--- src/rtl/int_sequencer_if.sv ---
// Signal bundle between the interrupt entry sequencer and its surroundings
// (interrupt pin, hazard unit, control unit, PC mux).
interface int_sequencer_if #(
    parameter int ADDR_W = 16
) ();
    logic              int_req;
    logic              pipe_stall;
    logic              ctrl_flush;
    logic              rti_commit;
    logic              int_to_cu;
    logic              fetch_hold;
    logic [ADDR_W-1:0] vec_addr;
    logic              pc_vec_load;
    logic              int_ack;
    logic              in_service;

    modport master (
        output int_req, pipe_stall, ctrl_flush, rti_commit,
        input  int_to_cu, fetch_hold, vec_addr, pc_vec_load, int_ack, in_service
    );

    modport slave (
        input  int_req, pipe_stall, ctrl_flush, rti_commit,
        output int_to_cu, fetch_hold, vec_addr, pc_vec_load, int_ack, in_service
    );
endinterface

--- src/rtl/int_sequencer.sv ---
// Interrupt entry sequencer: captures an interrupt edge, drains the pipeline,
// injects one INT slot into the control unit and vectors the PC to the handler.
module int_sequencer #(
    parameter int          ADDR_W       = 16,
    parameter int unsigned VECTOR_ADDR  = 2,
    parameter int          DRAIN_CYCLES = 3,
    parameter int          VEC_LAT      = 1
) (
    input  logic           clk,
    input  logic           rst_n,
    int_sequencer_if.slave bus
);

    localparam logic [2:0] ST_IDLE    = 3'd0;
    localparam logic [2:0] ST_ALIGN   = 3'd1;
    localparam logic [2:0] ST_DRAIN   = 3'd2;
    localparam logic [2:0] ST_INJECT  = 3'd3;
    localparam logic [2:0] ST_VECTOR  = 3'd4;
    localparam logic [2:0] ST_SERVICE = 3'd5;

    localparam logic [3:0]        DRAIN_LOAD = 4'(DRAIN_CYCLES - 1);
    localparam logic [3:0]        VEC_LOAD   = 4'(VEC_LAT);
    localparam logic [ADDR_W-1:0] VEC_ADDR_C = ADDR_W'(VECTOR_ADDR);

    logic [2:0] state_q, state_d;
    logic [3:0] cnt_q, cnt_d;
    logic       pending_q, pending_d;
    logic       req_dly_q, req_dly_d;
    logic       req_edge;
    logic       pending_clr;

    // A new edge always wins over the clear taken when leaving IDLE, so a
    // request arriving in that very cycle is not lost.
    always_comb begin
        req_edge    = bus.int_req & ~req_dly_q;
        pending_clr = (state_q == ST_IDLE) & pending_q;
        pending_d   = req_edge | (pending_q & ~pending_clr);
        req_dly_d   = bus.int_req;
    end

    always_comb begin
        state_d = state_q;
        cnt_d   = cnt_q;
        case (state_q)
            ST_IDLE: begin
                if (pending_q) begin
                    state_d = ST_ALIGN;
                end
            end
            ST_ALIGN: begin
                if (!bus.pipe_stall && !bus.ctrl_flush) begin
                    state_d = ST_DRAIN;
                    cnt_d   = DRAIN_LOAD;
                end
            end
            ST_DRAIN: begin
                if (cnt_q != 4'd0) begin
                    cnt_d = cnt_q - 4'd1;
                end else begin
                    state_d = ST_INJECT;
                end
            end
            ST_INJECT: begin
                if (!bus.pipe_stall) begin
                    state_d = ST_VECTOR;
                    cnt_d   = VEC_LOAD;
                end
            end
            ST_VECTOR: begin
                if (cnt_q != 4'd0) begin
                    cnt_d = cnt_q - 4'd1;
                end else begin
                    state_d = ST_SERVICE;
                end
            end
            ST_SERVICE: begin
                if (bus.rti_commit) begin
                    state_d = ST_IDLE;
                end
            end
            default: begin
                state_d = ST_IDLE;
                cnt_d   = 4'd0;
            end
        endcase
    end

    // req_dly resets high so a request held through reset is not taken as an edge.
    always_ff @(posedge clk) begin
        if (!rst_n) begin
            state_q   <= ST_IDLE;
            cnt_q     <= 4'd0;
            pending_q <= 1'b0;
            req_dly_q <= 1'b1;
        end else begin
            state_q   <= state_d;
            cnt_q     <= cnt_d;
            pending_q <= pending_d;
            req_dly_q <= req_dly_d;
        end
    end

    assign bus.fetch_hold  = (state_q == ST_ALIGN)  || (state_q == ST_DRAIN) ||
                             (state_q == ST_INJECT) || (state_q == ST_VECTOR);
    assign bus.int_to_cu   = (state_q == ST_INJECT);
    assign bus.vec_addr    = (state_q == ST_VECTOR) ? VEC_ADDR_C : '0;
    assign bus.pc_vec_load = (state_q == ST_VECTOR) && (cnt_q == 4'd0);
    assign bus.int_ack     = (state_q == ST_VECTOR) && (cnt_q == 4'd0);
    assign bus.in_service  = (state_q == ST_SERVICE);

endmodule
--- src/flat_wrapper.sv ---
// flat-port wrapper written by rule: the top's interface ports become plain ports
module int_sequencer_flat 
#(
    parameter int          ADDR_W       = 16,
    parameter int unsigned VECTOR_ADDR  = 2,
    parameter int          DRAIN_CYCLES = 3,
    parameter int          VEC_LAT      = 1
)
  (clk, rst_n, bus_int_req, bus_pipe_stall, bus_ctrl_flush, bus_rti_commit, bus_int_to_cu, bus_fetch_hold, bus_vec_addr, bus_pc_vec_load, bus_int_ack, bus_in_service);
  int_sequencer_if #(.ADDR_W(ADDR_W)) bus_i ();
  input  logic clk;
  input  logic rst_n;
  input wire logic [$bits(bus_i.int_req)-1:0] bus_int_req;
  input wire logic [$bits(bus_i.pipe_stall)-1:0] bus_pipe_stall;
  input wire logic [$bits(bus_i.ctrl_flush)-1:0] bus_ctrl_flush;
  input wire logic [$bits(bus_i.rti_commit)-1:0] bus_rti_commit;
  output wire logic [$bits(bus_i.int_to_cu)-1:0] bus_int_to_cu;
  output wire logic [$bits(bus_i.fetch_hold)-1:0] bus_fetch_hold;
  output wire logic [$bits(bus_i.vec_addr)-1:0] bus_vec_addr;
  output wire logic [$bits(bus_i.pc_vec_load)-1:0] bus_pc_vec_load;
  output wire logic [$bits(bus_i.int_ack)-1:0] bus_int_ack;
  output wire logic [$bits(bus_i.in_service)-1:0] bus_in_service;
  assign bus_i.int_req = bus_int_req;
  assign bus_i.pipe_stall = bus_pipe_stall;
  assign bus_i.ctrl_flush = bus_ctrl_flush;
  assign bus_i.rti_commit = bus_rti_commit;
  assign bus_int_to_cu = bus_i.int_to_cu;
  assign bus_fetch_hold = bus_i.fetch_hold;
  assign bus_vec_addr = bus_i.vec_addr;
  assign bus_pc_vec_load = bus_i.pc_vec_load;
  assign bus_int_ack = bus_i.int_ack;
  assign bus_in_service = bus_i.in_service;
  int_sequencer #(.ADDR_W(ADDR_W), .VECTOR_ADDR(VECTOR_ADDR), .DRAIN_CYCLES(DRAIN_CYCLES), .VEC_LAT(VEC_LAT)) u_core (.clk(clk), .rst_n(rst_n), .bus(bus_i));
endmodule
--- config.mk ---
export PLATFORM = ihp-sg13g2
export DESIGN_NAME = int_sequencer_flat
export DESIGN_NICKNAME = d
export VERILOG_FILES = /design/src/rtl/int_sequencer_if.sv /design/src/rtl/int_sequencer.sv /design/src/flat_wrapper.sv
export SDC_FILE = /design/constraint.sdc
export NUM_CORES = 1
export LEC_CHECK = 0
export BUFFER_PORTS_ARGS = -buffer_cell sg13g2_buf_2
export CORE_AREA = 20 20 83 86
export DETAILED_ROUTE_END_ITERATION = 16
export DIE_AREA = 0 0 103 106
export GPL_TIMING_DRIVEN = 0
export PLACE_DENSITY = 0.58
export SLEW_MARGIN = 30
export SYNTH_ARGS = -nofsm -noshare
export SYNTH_HDL_FRONTEND = slang
export SYNTH_SLANG_ARGS = --single-unit
--- constraint.sdc ---
create_clock -name clk -period 2.84 [get_ports clk]
set_input_delay 0.852 -clock clk [delete_from_list [all_inputs] [get_ports clk]]
set_output_delay 0.852 -clock clk [all_outputs]
set_load 0.05 [all_outputs]
==> flow_summary.html, run 1 <==
<table>
<tr><th>Metric</th><th>Value</th></tr>
<tr><th colspan="2">Place</th></tr>
<tr><td>Post-detail-place hpwl</td><td>2.09 mm</td></tr>
<tr><td>Worst slack after detailed placement</td><td>0.977 ns</td></tr>
<tr><td>Total placed instance area</td><td>1530 um^2</td></tr>
<tr><td>Routability-driven placement congestion ratio</td><td>0.512</td></tr>
<tr><td># port buffers</td><td>11</td></tr>
<tr><td>Number of cells after detailed placement</td><td>132</td></tr>
<tr><th colspan="2">Timing</th></tr>
<tr><td>Unrepaired setup endpoints after global routing</td><td>no</td></tr>
<tr><td>Final-report hold violation count</td><td>0</td></tr>
<tr><td>Pin slew with the least headroom to its limit</td><td>0.194 ns</td></tr>
<tr><td>Summed negative setup slack over all endpoints</td><td>0 ns</td></tr>
<tr><td>Worst-case clock skew</td><td>0.00204 ns</td></tr>
<tr><td>Slew headroom</td><td>0.923</td></tr>
<tr><td>Crit path time final</td><td>2.03 ns</td></tr>
<tr><td>Fraction of the cycle the final worst path needs</td><td>0.713</td></tr>
<tr><td>Fmax</td><td>0.494 GHz</td></tr>
<tr><td>Worst setup slack after layout</td><td>0.814 ns</td></tr>
<tr><td>Number of max-fanout violations in the final report</td><td>0</td></tr>
<tr><td>Final Max Slew Viols</td><td>0</td></tr>
<tr><td>Setup Viol. Count Final</td><td>0</td></tr>
<tr><th colspan="2">GRT</th></tr>
<tr><td>GRT Resource Usage Total</td><td>0.0340</td></tr>
<tr><td>Vias in the first global route</td><td>656</td></tr>
<tr><td>First-pass GRT wire length</td><td>3.93 mm</td></tr>
<tr><td>Pin count of the biggest net entering global routing</td><td>9</td></tr>
<tr><td>Initial antenna violation count</td><td>0</td></tr>
<tr><td>GRT Residual Overflow</td><td>0</td></tr>
<tr><th colspan="2">Clocking</th></tr>
<tr><td>Buffer cell driving the clock tree root</td><td>buf_2</td></tr>
<tr><td>H-Tree Level Count</td><td>1</td></tr>
<tr><td>CTS Buffer Depth</td><td>2</td></tr>
<tr><td>Clk sinks</td><td>9</td></tr>
<tr><td>PostCTS Resize Cnt</td><td>0</td></tr>
<tr><td>Clock transition at the register clock pins on the worst setup and hold paths after CTS</td><td>0.06 ns</td></tr>
<tr><td>TritonCTS Buffers</td><td>3</td></tr>
<tr><td>Clock tree from TritonCTS</td><td>built</td></tr>
<tr><td>Setup Fix Bufs, Post-CTS</td><td>0</td></tr>
<tr><td>Clk Latency, worst-skew pair</td><td>0.16 ns</td></tr>
<tr><td>Hold-fix buffers, CTS</td><td>0</td></tr>
<tr><th colspan="2">Yosys</th></tr>
<tr><td>Distinct cells, synth</td><td>28</td></tr>
<tr><td>Dominant combinational cell family by area after synthesis</td><td>simple AND/OR/NAND/NOR gates</td></tr>
<tr><td>Fraction of the yosys area taken by sequential cells</td><td>0.353</td></tr>
<tr><td>Mapped Cells</td><td>96</td></tr>
<tr><td>Synthesized cell area</td><td>1250 um^2</td></tr>
<tr><td>Share of the synthesized area in compound gates (AO/OA/AOI/OAI)</td><td>0.123</td></tr>
<tr><td>Share of cell area taken by muxes after synthesis</td><td>0.0145</td></tr>
<tr><td>Flip-flop and latch count after synthesis</td><td>9</td></tr>
<tr><td>Yosys warnings</td><td>1</td></tr>
<tr><td>Average instance area after synthesis</td><td>13.0 um^2</td></tr>
<tr><td>Area share of xor/xnor cells in the synthesized design</td><td>0.0348</td></tr>
<tr><td>Area share of and/or/nand/nor cells after synthesis</td><td>0.318</td></tr>
<tr><th colspan="2">Power and ir drop</th></tr>
<tr><td>Power per cell area</td><td>247 nW/um^2</td></tr>
<tr><td>P_leak</td><td>139 nW</td></tr>
<tr><td>Total design power</td><td>0.387 mW</td></tr>
<tr><td>Worst voltage drop across the vdd grid</td><td>1280 uV</td></tr>
<tr><th colspan="2">Route</th></tr>
<tr><td>Via count of the routed design</td><td>647</td></tr>
<tr><td>Antenna Nets Post-Route</td><td>0</td></tr>
<tr><td>Number of remaining DRC errors</td><td>0</td></tr>
<tr><td>Average vias per placed instance</td><td>4.76</td></tr>
<tr><td>Routed wirelength normalized by instance count</td><td>18.2 um</td></tr>
<tr><td>Wire length after detailed routing</td><td>2.47 mm</td></tr>
<tr><td>Initial detailed-routing violation count</td><td>31</td></tr>
<tr><td>Detailed Routing Iterations Pass 1</td><td>4</td></tr>
<tr><th colspan="2">Job</th></tr>
<tr><td>Max-capacitance violation count</td><td>0</td></tr>
<tr><th colspan="2">Floorplanning</th></tr>
<tr><td>Die Span X</td><td>103 um</td></tr>
<tr><td>Initial core utilization</td><td>0.331</td></tr>
<tr><td>Core area</td><td>3770 um^2</td></tr>
<tr><td>Floorplan row count</td><td>16</td></tr>
<tr><td>Height of the chip</td><td>106 um</td></tr>
<tr><td>Number of tap cells added at floorplan</td><td>0</td></tr>
<tr><td>I/O pin count</td><td>27</td></tr>
<tr><td>Area of the die</td><td>10900 um^2</td></tr>
<tr><th colspan="2">Worst hold path</th></tr>
<tr><td>Hold crit path type</td><td>flip-flop to flip-flop</td></tr>
<tr><td>Number of stages on the worst hold path</td><td>2</td></tr>
<tr><td>Capture endpoint of the worst hold path</td><td>u_core.pending_q</td></tr>
<tr><td>Source of the worst hold timing path</td><td>u_core.pending_q</td></tr>
<tr><th colspan="2">Setup path</th></tr>
<tr><td>Data arrival time of the critical path</td><td>1.17 ns</td></tr>
<tr><td>Terminus of the critical flop-to-flop path</td><td>u_core.cnt_q[1]</td></tr>
<tr><td>Worst setup EP type</td><td>primary output</td></tr>
<tr><td>Reg-to-Reg Start</td><td>u_core.state_q[2]</td></tr>
<tr><td>Slack of the worst reg-to-reg path</td><td>1.67 ns</td></tr>
<tr><td>Class of the most critical setup path</td><td>flip-flop to primary output</td></tr>
<tr><td>Worst endpoint required time</td><td>1.99 ns</td></tr>
<tr><td>Crit path max fanout</td><td>8</td></tr>
<tr><td>Kind of start point of the critical path</td><td>flip-flop</td></tr>
<tr><td>Cells on worst reg2reg path</td><td>6</td></tr>
<tr><th colspan="2">Final layout</th></tr>
<tr><td>P&amp;R area growth vs syn</td><td>25.1%</td></tr>
<tr><td>Number of diodes</td><td>0</td></tr>
<tr><td>Filler Cell Count</td><td>261</td></tr>
<tr><td>Finished Cell Area</td><td>1560 um^2</td></tr>
<tr><td>Final std cells w/o fill</td><td>136</td></tr>
<tr><td>Fraction of final layout cells sized beyond drive strength 1</td><td>0.154</td></tr>
<tr><td>Count of nets after finishing</td><td>143</td></tr>
<tr><th colspan="2">Run status</th></tr>
<tr><td>Result of the run</td><td>finished clean</td></tr>
</table>
cells in the mapped netlist, drive strengths merged:
cell     n  area, um^2
buf     19         149
nor2    11        79.8
dfrbpq   9         441
nor3     7        70.8
a21oi    6        54.4
inv      6        32.7
nand2b   6        59.9
o21ai    5        45.4
nand2    4        29.0
a221oi   3        43.5
nor4     3        43.5
or4      3        43.5
xnor2    3        43.5
and2     2        18.1
a22oi    1        10.8
mux2     1        18.1
nand3    1        9.07
nand3b   1        12.7
nand4    1        10.9
nor2b    1        9.07
or2      1        10.9
tiehi    1        7.26
tielo    1        7.26
flip-flops by register name (all words and copies together), names as in the netlist:
name	count
u_core.req_dly_q	1
u_core.pending_q	1
u_core.state_q	3
u_core.cnt_q	4
through the flow:
stage               hold slack [ns]   util
CTS                           0.310  0.414
floorplan                     0.278      -
global placement              0.291  0.400
finish                        0.307  0.414
detailed placement            0.296  0.406
global route                  0.325  0.414
worst max path at each step:
stage | start | end | slack (ns) | cells past startpoint
2_1_floorplan | u_core.cnt_q[0] | bus_pc_vec_load | 0.71 | 3
4_1_cts | u_core.state_q[2] | bus_pc_vec_load | 0.79 | 6
3_3_place_gp | u_core.state_q[2] | bus_pc_vec_load | 1.13 | 5
6_report | u_core.state_q[2] | bus_pc_vec_load | 0.81 | 6
3_5_place_dp | u_core.state_q[2] | bus_pc_vec_load | 0.98 | 6
5_1_grt | u_core.state_q[2] | bus_pc_vec_load | 0.65 | 6
per-layer routing:
| metal | up-vias | wire length [um] | track usage |
|---|---|---|---|
| Metal3 | 6 | 1150 | 0.0596 |
| Metal5 | - | 0 | 0 |
| Metal2 | 268 | 1300 | 0.0791 |
| Metal4 | 0 | 31 | 0 |
| Metal1 | 373 | - | - |
where the power goes:
part	internal, mW	switching (mW)
Sequential	0.185	0.00406
Combinational	0.0493	0.0987
Clock	0.0220	0.0273
logic make-up after synthesis:
kind of cell,count (synthesis)
compound gates,15
flops,9
simple gates,41
other cells,2
mux,1
xor+xnor,3
buf+inv,25
critical path, cell delays in order (launching register included):
cell and delay, ns:
dfrbpq_1 0.21, buf_2 0.09, buf_1 0.17, nand2b_2 0.15
nor3_1 0.16, buf_1 0.10, buf_2 0.14
layout make-up:
| class | instances | area, um^2 | share of cell area |
|---|---|---|---|
| Buffer | 19 | 149 | 0.0951 |
| Clock buffer | 3 | 27.2 | 0.0174 |
| Clock inverter | 1 | 5.44 | 0.00348 |
| Inverter | 6 | 32.7 | 0.0209 |
| Multi-Input combinational cell | 60 | 613 | 0.392 |
| Sequential cell | 9 | 441 | 0.282 |
| Tie cell | 24 | 174 | 0.111 |
| Timing Repair Buffer | 14 | 122 | 0.0777 |
placed cells by master (no fill, tap or decap), types with 2 or more instances in the layout:
master    synthesis  final
buf_1            16     19
buf_2             2     16
tielo             1     15
nor2_1           11     11
dfrbpq_1          9      9
tiehi             1      9
inv_1             6      7
nor3_1            6      6
a21oi_1           6      6
nand2b_1          5      5
o21ai_1           5      5
nand2_1           4      4
xnor2_1           3      3
or4_1             3      3
a221oi_1          3      3
and2_1            2      2
nor4_1            2      2
(Power assumes the default switching activity.)
==> inputs of run 2 (changes only) <==
--- a/config.mk
+++ b/config.mk
@@ -5,12 +5,13 @@
 export SDC_FILE = /design/constraint.sdc
 export NUM_CORES = 1
 export LEC_CHECK = 0
+export ABC_AREA = 1
 export BUFFER_PORTS_ARGS = -buffer_cell sg13g2_buf_2
 export CORE_AREA = 20 20 83 86
 export DETAILED_ROUTE_END_ITERATION = 16
 export DIE_AREA = 0 0 103 106
 export GPL_TIMING_DRIVEN = 0
-export PLACE_DENSITY = 0.58
+export PLACE_DENSITY = 0.62
 export SLEW_MARGIN = 30
 export SYNTH_ARGS = -nofsm -noshare
 export SYNTH_HDL_FRONTEND = slang
==> constraint.sdc (replaced) <==
create_clock -name clk -period 1.7 [get_ports clk]
set_input_delay 0.51 -clock clk [delete_from_list [all_inputs] [get_ports clk]]
set_output_delay 0.51 -clock clk [all_outputs]
set_load 0.05 [all_outputs]
==> flow_summary.html, run 2 <==
<table>
<tr><th>Metric</th><th>Value</th></tr>
<tr><th colspan="2">Run status</th></tr>
<tr><td>Result of the run</td><td>finished clean</td></tr>
<tr><th colspan="2">Yosys</th></tr>
<tr><td>Fraction of the yosys area taken by sequential cells</td><td>0.337 (-0.0161)</td></tr>
<tr><td>Most common cell in the synthesized netlist</td><td>nand2_1</td></tr>
<tr><td>Most used standard cells in the synthesized netlist</td><td>19 x nand2_1, 16 x buf_1, 13 x inv_1</td></tr>
<tr><td>Synthesized cell area</td><td>1310 um^2 (+4.8%)</td></tr>
<tr><td>Mapped Cells</td><td>113 (+18%)</td></tr>
<tr><td>Area share of and/or/nand/nor cells after synthesis</td><td>0.388 (+0.0700)</td></tr>
<tr><td>Yosys warnings</td><td>1 (unchanged)</td></tr>
<tr><td>Dominant register cell in the synthesized netlist</td><td>dfrbpq_1</td></tr>
<tr><td>Flip-flop and latch count after synthesis</td><td>9 (unchanged)</td></tr>
<tr><td>Area share of xor/xnor cells in the synthesized design</td><td>0.0111 (-0.0238)</td></tr>
<tr><td>Distinct cells, synth</td><td>21 (-25%)</td></tr>
<tr><td>Cell types occupying the most area after synthesis</td><td>dfrbpq_1 34%, nand2_1 11%, buf_1 8.9%, nand3_1 6.9%, nor2_1 6.1%</td></tr>
<tr><td>Share of the synthesized area in compound gates (AO/OA/AOI/OAI)</td><td>0.0595 (-0.0638)</td></tr>
<tr><td>Share of cell area taken by muxes after synthesis</td><td>0 (-0.0145)</td></tr>
<tr><td>Largest area contributor in the synthesized netlist</td><td>dfrbpq_1</td></tr>
<tr><td>Average instance area after synthesis</td><td>11.6 um^2 (-11%)</td></tr>
<tr><td>Dominant combinational cell family by area after synthesis</td><td>simple AND/OR/NAND/NOR gates</td></tr>
<tr><td>Synth top area share</td><td>0.337 (-0.0161)</td></tr>
<tr><th colspan="2">Power and ir drop</th></tr>
<tr><td>P_leak</td><td>139 nW (about the same)</td></tr>
<tr><td>Worst voltage drop across the vdd grid</td><td>4780 uV (+270%)</td></tr>
<tr><td>Power per cell area</td><td>641 nW/um^2 (+160%)</td></tr>
<tr><th colspan="2">GRT</th></tr>
<tr><td>GRT Resource Usage Total</td><td>0.0354 (+0.00135)</td></tr>
<tr><td>Metal4 usage in global routing</td><td>0 (unchanged)</td></tr>
<tr><td>GR Util Metal2</td><td>0.0864 (+0.00736)</td></tr>
<tr><td>Busiest layer in global routing</td><td>Metal2</td></tr>
<tr><td>Metal3 demand-to-capacity share in global routing</td><td>0.0589 (-0.000658)</td></tr>
<tr><td>Vias in the first global route</td><td>713 (+8.7%)</td></tr>
<tr><td>GRT Residual Overflow</td><td>0 (unchanged)</td></tr>
<tr><td>First-pass GRT wire length</td><td>4.13 mm (+4.9%)</td></tr>
<tr><td>Initial antenna violation count</td><td>0 (unchanged)</td></tr>
<tr><td>Pin count of the biggest net entering global routing</td><td>9 (unchanged)</td></tr>
<tr><th colspan="2">Route</th></tr>
<tr><td>Wire length after detailed routing</td><td>2.41 mm (-2.8%)</td></tr>
<tr><td>Initial detailed-routing violation count</td><td>23 (-26%)</td></tr>
<tr><td>Antenna Nets Post-Route</td><td>0 (unchanged)</td></tr>
<tr><td>Via count of the routed design</td><td>674 (+4.2%)</td></tr>
<tr><td>Average vias per placed instance</td><td>4.46 (-6.2%)</td></tr>
<tr><td>Routed wirelength normalized by instance count</td><td>15.9 um (-12%)</td></tr>
<tr><td>Number of remaining DRC errors</td><td>0 (unchanged)</td></tr>
<tr><td>Detailed Routing Iterations Pass 1</td><td>4 (unchanged)</td></tr>
<tr><th colspan="2">Worst hold path</th></tr>
<tr><td>Number of stages on the worst hold path</td><td>2 (unchanged)</td></tr>
<tr><td>Source of the worst hold timing path</td><td>u_core.cnt_q[3]</td></tr>
<tr><td>Hold crit path type</td><td>flip-flop to flip-flop</td></tr>
<tr><td>Capture endpoint of the worst hold path</td><td>u_core.cnt_q[3]</td></tr>
<tr><th colspan="2">Timing</th></tr>
<tr><td>Summed negative setup slack over all endpoints</td><td>0 ns (unchanged)</td></tr>
<tr><td>Slew headroom</td><td>0.936 (+0.0136)</td></tr>
<tr><td>Crit path time final</td><td>1.57 ns</td></tr>
<tr><td>Fraction of the cycle the final worst path needs</td><td>0.922</td></tr>
<tr><td>Worst-case clock skew</td><td>0.00497 ns (+0.00293 ns)</td></tr>
<tr><td>Final Max Slew Viols</td><td>0 (unchanged)</td></tr>
<tr><td>Pin slew with the least headroom to its limit</td><td>0.160 ns (-0.0341 ns)</td></tr>
<tr><td>Unrepaired setup endpoints after global routing</td><td>no</td></tr>
<tr><td>Final-report hold violation count</td><td>0 (unchanged)</td></tr>
<tr><td>Setup Viol. Count Final</td><td>0 (unchanged)</td></tr>
<tr><td>Fmax</td><td>0.638 GHz</td></tr>
<tr><td>Number of max-fanout violations in the final report</td><td>0 (unchanged)</td></tr>
<tr><th colspan="2">Setup path</th></tr>
<tr><td>Max incr delay on CP</td><td>0.23 ns (+0.02 ns)</td></tr>
<tr><td>Cell family with the largest share of critical-path delay</td><td>buffers and inverters</td></tr>
<tr><td>Cells on worst reg2reg path</td><td>10 (+4)</td></tr>
<tr><td>Cell breakdown of the critical path</td><td>buf_16 &gt; buf_2 &gt; nand3_1 &gt; inv_1 &gt; nor2_1 &gt; nand2_1 &gt; buf_2</td></tr>
<tr><td>Combined buffer and inverter count along the critical path</td><td>4 (unchanged)</td></tr>
<tr><td>Kind of start point of the critical path</td><td>flip-flop</td></tr>
<tr><td>Reg-to-Reg Start</td><td>u_core.state_q[0]</td></tr>
<tr><td>Terminus of the critical flop-to-flop path</td><td>u_core.cnt_q[0]</td></tr>
<tr><td>Data arrival time of the critical path</td><td>1.06 ns (-0.11 ns)</td></tr>
<tr><td>Slowest cell on the critical path</td><td>dfrbpq_1</td></tr>
<tr><td>Worst setup EP type</td><td>primary output</td></tr>
<tr><td>Most common cell on crit path</td><td>buf_2</td></tr>
<tr><td>Class of the most critical setup path</td><td>flip-flop to primary output</td></tr>
<tr><td>Slack of the worst reg-to-reg path</td><td>0.58 ns (-1.09 ns)</td></tr>
<tr><td>Crit path max fanout</td><td>8 (unchanged)</td></tr>
<tr><td>Worst endpoint required time</td><td>1.19 ns (-0.80 ns)</td></tr>
<tr><th colspan="2">Clocking</th></tr>
<tr><td>H-Tree Level Count</td><td>1 (unchanged)</td></tr>
<tr><td>TritonCTS Buffers</td><td>3 (unchanged)</td></tr>
<tr><td>Clock tree from TritonCTS</td><td>built</td></tr>
<tr><td>Clk sinks</td><td>9 (unchanged)</td></tr>
<tr><td>Hold-fix buffers, CTS</td><td>0 (unchanged)</td></tr>
<tr><td>Clock transition at the register clock pins on the worst setup and hold paths after CTS</td><td>0.06 ns (about the same)</td></tr>
<tr><td>CTS Buffer Depth</td><td>2 (unchanged)</td></tr>
<tr><td>Buffer cell driving the clock tree root</td><td>buf_2</td></tr>
<tr><td>Clk Latency, worst-skew pair</td><td>0.16 ns (about the same)</td></tr>
<tr><th colspan="2">Floorplanning</th></tr>
<tr><td>Height of the chip</td><td>106 um (unchanged)</td></tr>
<tr><td>Floorplan row count</td><td>16 (unchanged)</td></tr>
<tr><td>Core area</td><td>3770 um^2 (unchanged)</td></tr>
<tr><td>Die Span X</td><td>103 um (unchanged)</td></tr>
<tr><td>Area of the die</td><td>10900 um^2 (unchanged)</td></tr>
<tr><td>Number of tap cells added at floorplan</td><td>0 (unchanged)</td></tr>
<tr><td>Initial core utilization</td><td>0.347 (+0.0159)</td></tr>
<tr><td>I/O pin count</td><td>27 (unchanged)</td></tr>
<tr><th colspan="2">Final layout</th></tr>
<tr><td>Reg with most FFs</td><td>u_core.cnt_q</td></tr>
<tr><td>Biggest registers after layout</td><td>u_core.cnt_q x4, u_core.state_q x3</td></tr>
<tr><td>Fraction of final layout cells sized beyond drive strength 1</td><td>0.179 (+0.0244)</td></tr>
<tr><td>Share of the core filled with cells</td><td>0.427 (+0.0125)</td></tr>
<tr><td>Commonest non-fill, non-tap cell in the layout</td><td>nand2_1</td></tr>
<tr><td>Count of nets after finishing</td><td>158 (+10%)</td></tr>
<tr><td>Number of diodes</td><td>0 (unchanged)</td></tr>
<tr><td>Flip-flop count of the largest register, all copies and words added</td><td>4 (unchanged)</td></tr>
<tr><td>Top library cells by usage in the layout, fill and taps aside</td><td>19 x nand2_1, 16 x buf_1, 15 x tielo, 15 x buf_2, 14 x inv_1</td></tr>
<tr><td>P&amp;R area growth vs syn</td><td>23.0%</td></tr>
<tr><th colspan="2">Job</th></tr>
<tr><td>Max-capacitance violation count</td><td>0 (unchanged)</td></tr>
<tr><th colspan="2">Place</th></tr>
<tr><td>Routability-driven placement congestion ratio</td><td>0.493 (-3.8%)</td></tr>
<tr><td># port buffers</td><td>11 (unchanged)</td></tr>
<tr><td>Post-detail-place hpwl</td><td>2.07 mm (-1.0%)</td></tr>
</table>
==> run 2: changes by cell type in the layout (fill, tap and decap cells not counted), moves of 4 or more <==
| cell | delta |
|---|---|
| nand3_1 | +9 |
| nand2_1 | +15 |
| o21ai_1 | -4 |
| inv_1 | +7 |
| nor2b_1 | +5 |
==> run 2: what timing repair did <==
action / 4_1_cts / 5_1_grt
gates resized for setup: 0 / 1
setup buffers: 0 / 0
endpoints found under the setup margin: 0 / 1
==> run 2: worst max-delay path by stage <==
stage | from | slack, ns | to | depth (start not counted)
floorplan | u_core.state_q[2] | 0.007 | bus_fetch_hold | 4
detailed placement | u_core.state_q[0] | 0.26 | bus_fetch_hold | 7
CTS | u_core.state_q[0] | 0.05 | bus_fetch_hold | 7
finish | u_core.state_q[0] | 0.13 | bus_fetch_hold | 7
global placement | u_core.state_q[2] | 0.42 | bus_fetch_hold | 6
global route | u_core.state_q[0] | 0.008 | bus_fetch_hold | 7
==> run 2: cell families after synthesis <==
group,count (synthesis)
AND/OR/NAND/NOR,60
buffers and inverters,33
flip-flops,9
other,2
AO/OA/AOI/OAI,8
XOR/XNOR,1
==> run 2: tightest hold or removal path, cell delays in order, from the launching register on <==
cell	delay, ns
dfrbpq_1	0.19
inv_1	0.05
nor3_1	0.05
==> run 2: cell type report <==
type | count | area [um^2]
Multi-Input combinational cell | 69 | 601
Fill cell | 257 | 2160
Tie cell | 24 | 174
Timing Repair Buffer | 12 | 109
Clock inverter | 1 | 5.44
Sequential cell | 9 | 441
Clock buffer | 3 | 27.2
Buffer | 17 | 161
Inverter | 16 | 92.5
==> run 2: layer usage <==
metal	vias up	part of all wire	wire length, um
Metal5	-	0	0
Metal4	0	0.024	57
Metal3	12	0.47	1120
Metal2	272	0.51	1230
Metal1	390	-	-
==> run 2: stage by stage <==
step	hold slack [ns]	setup slack, ns	total power [mW]	cells	area (um^2)
2_1_floorplan	0.269	0.00749	0.843	135	1470
3_3_place_gp	0.289	0.425	0.939	146	1570
3_5_place_dp	0.302	0.258	0.949	147	1580
4_1_cts	0.320	0.0543	1.03	151	1610
5_1_grt	0.330	0.00767	1.12	151	1610
6_report	0.312	0.133	1.03	151	1610
==> run 2: where the power goes <==
group,internal (mW),switching [mW]
clock,0.0369,0.0499
sequential,0.348,0.0345
combinational,0.225,0.338
==> inputs of run 3 (changes only) <==
--- a/config.mk
+++ b/config.mk
@@ -7,11 +7,11 @@
 export LEC_CHECK = 0
 export ABC_AREA = 1
 export BUFFER_PORTS_ARGS = -buffer_cell sg13g2_buf_2
-export CORE_AREA = 20 20 83 86
+export CORE_MARGIN = 20
+export CORE_UTILIZATION = 25
 export DETAILED_ROUTE_END_ITERATION = 16
-export DIE_AREA = 0 0 103 106
 export GPL_TIMING_DRIVEN = 0
-export PLACE_DENSITY = 0.62
+export PLACE_DENSITY = 0.55
 export SLEW_MARGIN = 30
 export SYNTH_ARGS = -nofsm -noshare
 export SYNTH_HDL_FRONTEND = slang
==> flow_summary.html, run 3 (synthesized netlist as in run 2, its figures left out) <==
<table>
<tr><th>Metric</th><th>Value</th></tr>
<tr><th colspan="2">Clocking</th></tr>
<tr><td>Hold-fix buffers, CTS</td><td>0 (unchanged)</td></tr>
<tr><td>Clk sinks</td><td>9 (unchanged)</td></tr>
<tr><td>Clock tree from TritonCTS</td><td>built</td></tr>
<tr><td>H-Tree Level Count</td><td>1 (unchanged)</td></tr>
<tr><td>CTS Buffer Depth</td><td>2 (unchanged)</td></tr>
<tr><td>Clk Latency, worst-skew pair</td><td>0.16 ns (about the same)</td></tr>
<tr><td>Clock transition at the register clock pins on the worst setup and hold paths after CTS</td><td>0.04 ns (-0.02 ns)</td></tr>
<tr><td>TritonCTS Buffers</td><td>3 (unchanged)</td></tr>
<tr><td>Buffer cell driving the clock tree root</td><td>buf_4</td></tr>
<tr><th colspan="2">Floorplanning</th></tr>
<tr><td>Die Span X</td><td>112 um (+9.1%)</td></tr>
<tr><td>I/O pin count</td><td>27 (unchanged)</td></tr>
<tr><td>Floorplan row count</td><td>18 (+2)</td></tr>
<tr><td>Core area</td><td>4900 um^2 (+30%)</td></tr>
<tr><td>Area of the die</td><td>12600 um^2 (+16%)</td></tr>
<tr><td>Number of tap cells added at floorplan</td><td>0 (unchanged)</td></tr>
<tr><td>Initial core utilization</td><td>0.267 (-0.0797)</td></tr>
<tr><td>Height of the chip</td><td>112 um (+6.0%)</td></tr>
<tr><th colspan="2">Setup path</th></tr>
<tr><td>Kind of start point of the critical path</td><td>flip-flop</td></tr>
<tr><td>Crit path max fanout</td><td>8 (unchanged)</td></tr>
<tr><td>Max incr delay on CP</td><td>0.21 ns (-0.02 ns)</td></tr>
<tr><td>Cell breakdown of the critical path</td><td>buf_16 &gt; buf_2 &gt; nor2_2 &gt; nand2_2 &gt; nor2_1 &gt; buf_1 &gt; buf_2</td></tr>
<tr><td>Data arrival time of the critical path</td><td>1.05 ns (about the same)</td></tr>
<tr><td>Most common cell on crit path</td><td>buf_2</td></tr>
<tr><td>Class of the most critical setup path</td><td>flip-flop to primary output</td></tr>
<tr><td>Worst endpoint required time</td><td>1.19 ns (about the same)</td></tr>
<tr><td>Crit path from</td><td>u_core.state_q[0]</td></tr>
<tr><td>Worst setup EP type</td><td>primary output</td></tr>
<tr><td>Cells on worst reg2reg path</td><td>10 (unchanged)</td></tr>
<tr><td>Reg-to-Reg Start</td><td>u_core.state_q[0]</td></tr>
<tr><td>Slowest cell on the critical path</td><td>dfrbpq_1</td></tr>
<tr><th colspan="2">Worst hold path</th></tr>
<tr><td>Source of the worst hold timing path</td><td>u_core.cnt_q[3]</td></tr>
<tr><td>Number of stages on the worst hold path</td><td>2 (unchanged)</td></tr>
<tr><td>Hold crit path type</td><td>flip-flop to flip-flop</td></tr>
<tr><th colspan="2">Route</th></tr>
<tr><td>Routed wirelength normalized by instance count</td><td>17.1 um (+7.4%)</td></tr>
<tr><td>Via count of the routed design</td><td>688 (+2.1%)</td></tr>
<tr><td>Metal3 routed wirelength</td><td>1.26 mm (+12%)</td></tr>
<tr><td>Average vias per placed instance</td><td>4.53 (+1.4%)</td></tr>
<tr><td>Initial detailed-routing violation count</td><td>40 (+74%)</td></tr>
<tr><td>Routed length on Metal4</td><td>34 um (-40%)</td></tr>
<tr><td>Routed length on Metal2</td><td>1.31 mm (+6.8%)</td></tr>
<tr><td>Antenna Nets Post-Route</td><td>0 (unchanged)</td></tr>
<tr><td>Number of remaining DRC errors</td><td>0 (unchanged)</td></tr>
<tr><td>Wire length after detailed routing</td><td>2.60 mm (+8.1%)</td></tr>
<tr><td>Detailed Routing Iterations Pass 1</td><td>4 (unchanged)</td></tr>
<tr><th colspan="2">GRT</th></tr>
<tr><td>GRT Residual Overflow</td><td>0 (unchanged)</td></tr>
<tr><td>First-pass GRT wire length</td><td>4.49 mm (+8.7%)</td></tr>
<tr><td>Vias in the first global route</td><td>786 (+10%)</td></tr>
<tr><td>Pin count of the biggest net entering global routing</td><td>9 (unchanged)</td></tr>
<tr><td>GRT Resource Usage Total</td><td>0.0321 (-0.00325)</td></tr>
<tr><td>Initial antenna violation count</td><td>0 (unchanged)</td></tr>
<tr><th colspan="2">Timing</th></tr>
<tr><td>Minimum hold slack</td><td>0.302 ns (-0.00957 ns)</td></tr>
<tr><td>Worst setup slack after layout</td><td>0.144 ns (+0.0107 ns)</td></tr>
<tr><td>Unrepaired setup endpoints after global routing</td><td>no</td></tr>
<tr><td>Fmax</td><td>0.643 GHz (+0.69%)</td></tr>
<tr><td>Slew headroom</td><td>0.939 (+0.00277)</td></tr>
<tr><td>Fraction of the cycle the final worst path needs</td><td>0.915 (-0.00632)</td></tr>
<tr><td>Pin slew with the least headroom to its limit</td><td>0.153 ns (-0.00694 ns)</td></tr>
<tr><td>Setup Viol. Count Final</td><td>0 (unchanged)</td></tr>
<tr><td>Final Max Slew Viols</td><td>0 (unchanged)</td></tr>
<tr><td>Final-report hold violation count</td><td>0 (unchanged)</td></tr>
<tr><td>Worst-case clock skew</td><td>0.00108 ns (-0.00389 ns)</td></tr>
<tr><td>Crit path time final</td><td>1.56 ns (-0.0107 ns)</td></tr>
<tr><td>Summed negative setup slack over all endpoints</td><td>0 ns (unchanged)</td></tr>
<tr><td>Number of max-fanout violations in the final report</td><td>0 (unchanged)</td></tr>
<tr><th colspan="2">Place</th></tr>
<tr><td>Number of cells after detailed placement</td><td>147 (unchanged)</td></tr>
<tr><td>Routability-driven placement congestion ratio</td><td>0.529 (+7.5%)</td></tr>
<tr><td>Post-detail-place hpwl</td><td>2.21 mm (+6.8%)</td></tr>
<tr><td>Total placed instance area</td><td>1580 um^2 (unchanged)</td></tr>
<tr><td># port buffers</td><td>11 (unchanged)</td></tr>
<tr><td>Worst slack after detailed placement</td><td>0.227 ns (-0.0308 ns)</td></tr>
<tr><th colspan="2">Power and ir drop</th></tr>
<tr><td>Power per cell area</td><td>655 nW/um^2 (+2.2%)</td></tr>
<tr><td>Total design power</td><td>1.07 mW (+3.7%)</td></tr>
<tr><td>P_leak</td><td>204 nW (+47%)</td></tr>
<tr><td>Worst voltage drop across the vdd grid</td><td>3080 uV (-36%)</td></tr>
<tr><th colspan="2">Final layout</th></tr>
<tr><td>Flip-flop count of the largest register, all copies and words added</td><td>4 (unchanged)</td></tr>
<tr><td>Final std cells w/o fill</td><td>152 (+0.66%)</td></tr>
<tr><td>Commonest non-fill, non-tap cell in the layout</td><td>nand2_1</td></tr>
<tr><td>Share of the core filled with cells</td><td>0.334 (-0.0932)</td></tr>
<tr><td>Biggest registers after layout</td><td>u_core.cnt_q x4, u_core.state_q x3</td></tr>
<tr><td>P&amp;R area growth vs syn</td><td>24.8%</td></tr>
<tr><td>Fraction of final layout cells sized beyond drive strength 1</td><td>0.178 (-0.00118)</td></tr>
<tr><td>Top library cells by usage in the layout, fill and taps aside</td><td>19 x nand2_1, 17 x buf_1, 15 x tielo</td></tr>
<tr><td>Reg with most FFs</td><td>u_core.cnt_q</td></tr>
<tr><td>Number of diodes</td><td>0 (unchanged)</td></tr>
<tr><td>Finished Cell Area</td><td>1630 um^2 (+1.5%)</td></tr>
<tr><td>Count of nets after finishing</td><td>159 (+0.63%)</td></tr>
<tr><th colspan="2">Run status</th></tr>
<tr><td>Result of the run</td><td>finished clean</td></tr>
<tr><th colspan="2">Job</th></tr>
<tr><td>Max-capacitance violation count</td><td>0 (unchanged)</td></tr>
</table>
==> run 3: cell count changes in the layout (fill, tap and decap cells not counted) <==
| cell | previous run | this run |
|---|---|---|
| buf_2 | 15 | 12 |
| buf_4 | 0 | 3 |
| buf_1 | 16 | 17 |
==> run 3: layout make-up <==
cell class,count,area [um^2]
timing repair buffer,13,116
fill,362,3260
sequential,9,441
tie,24,174
buffer,17,161
clock buffer,3,43.5
clock inverter,1,5.44
inverter,16,92.5
multi-input combinational,69,601
==> run 3: timing repair <==
item,CTS,global route
setup buffers,0,1
resized for setup,0,1
setup endpoints to repair,0,2
==> run 3: worst max-delay path, delay by kind of cell (launching register included) <==
family / cells / cell delay, ns
buffers and inverters: 4 / 0.43
AND/OR/NAND/NOR: 3 / 0.24
flip-flops: 1 / 0.21
==> run 3: power by group <==
| part | switching [mW] | internal, mW |
|---|---|---|
| sequential | 0.0353 | 0.350 |
| clock | 0.0494 | 0.0664 |
| combinational | 0.344 | 0.226 |
| total | 0.429 | 0.643 |
==> run 3: path summary, 6_finish.rpt <==
kind	endpoint	slack, ns
max	bus_pc_vec_load	0.14
min	u_core.cnt_q[3]	0.30
max reg2reg	u_core.cnt_q[0]	0.53
min reg2reg	u_core.cnt_q[3]	0.30
==> run 3: routing by layer <==
layer	vias up	part of all wire	global-route usage
Metal5	-	0	0
Metal4	0	0.013	0
Metal3	6	0.48	0.0554
Metal1	393	-	-
Metal2	289	0.50	0.0755
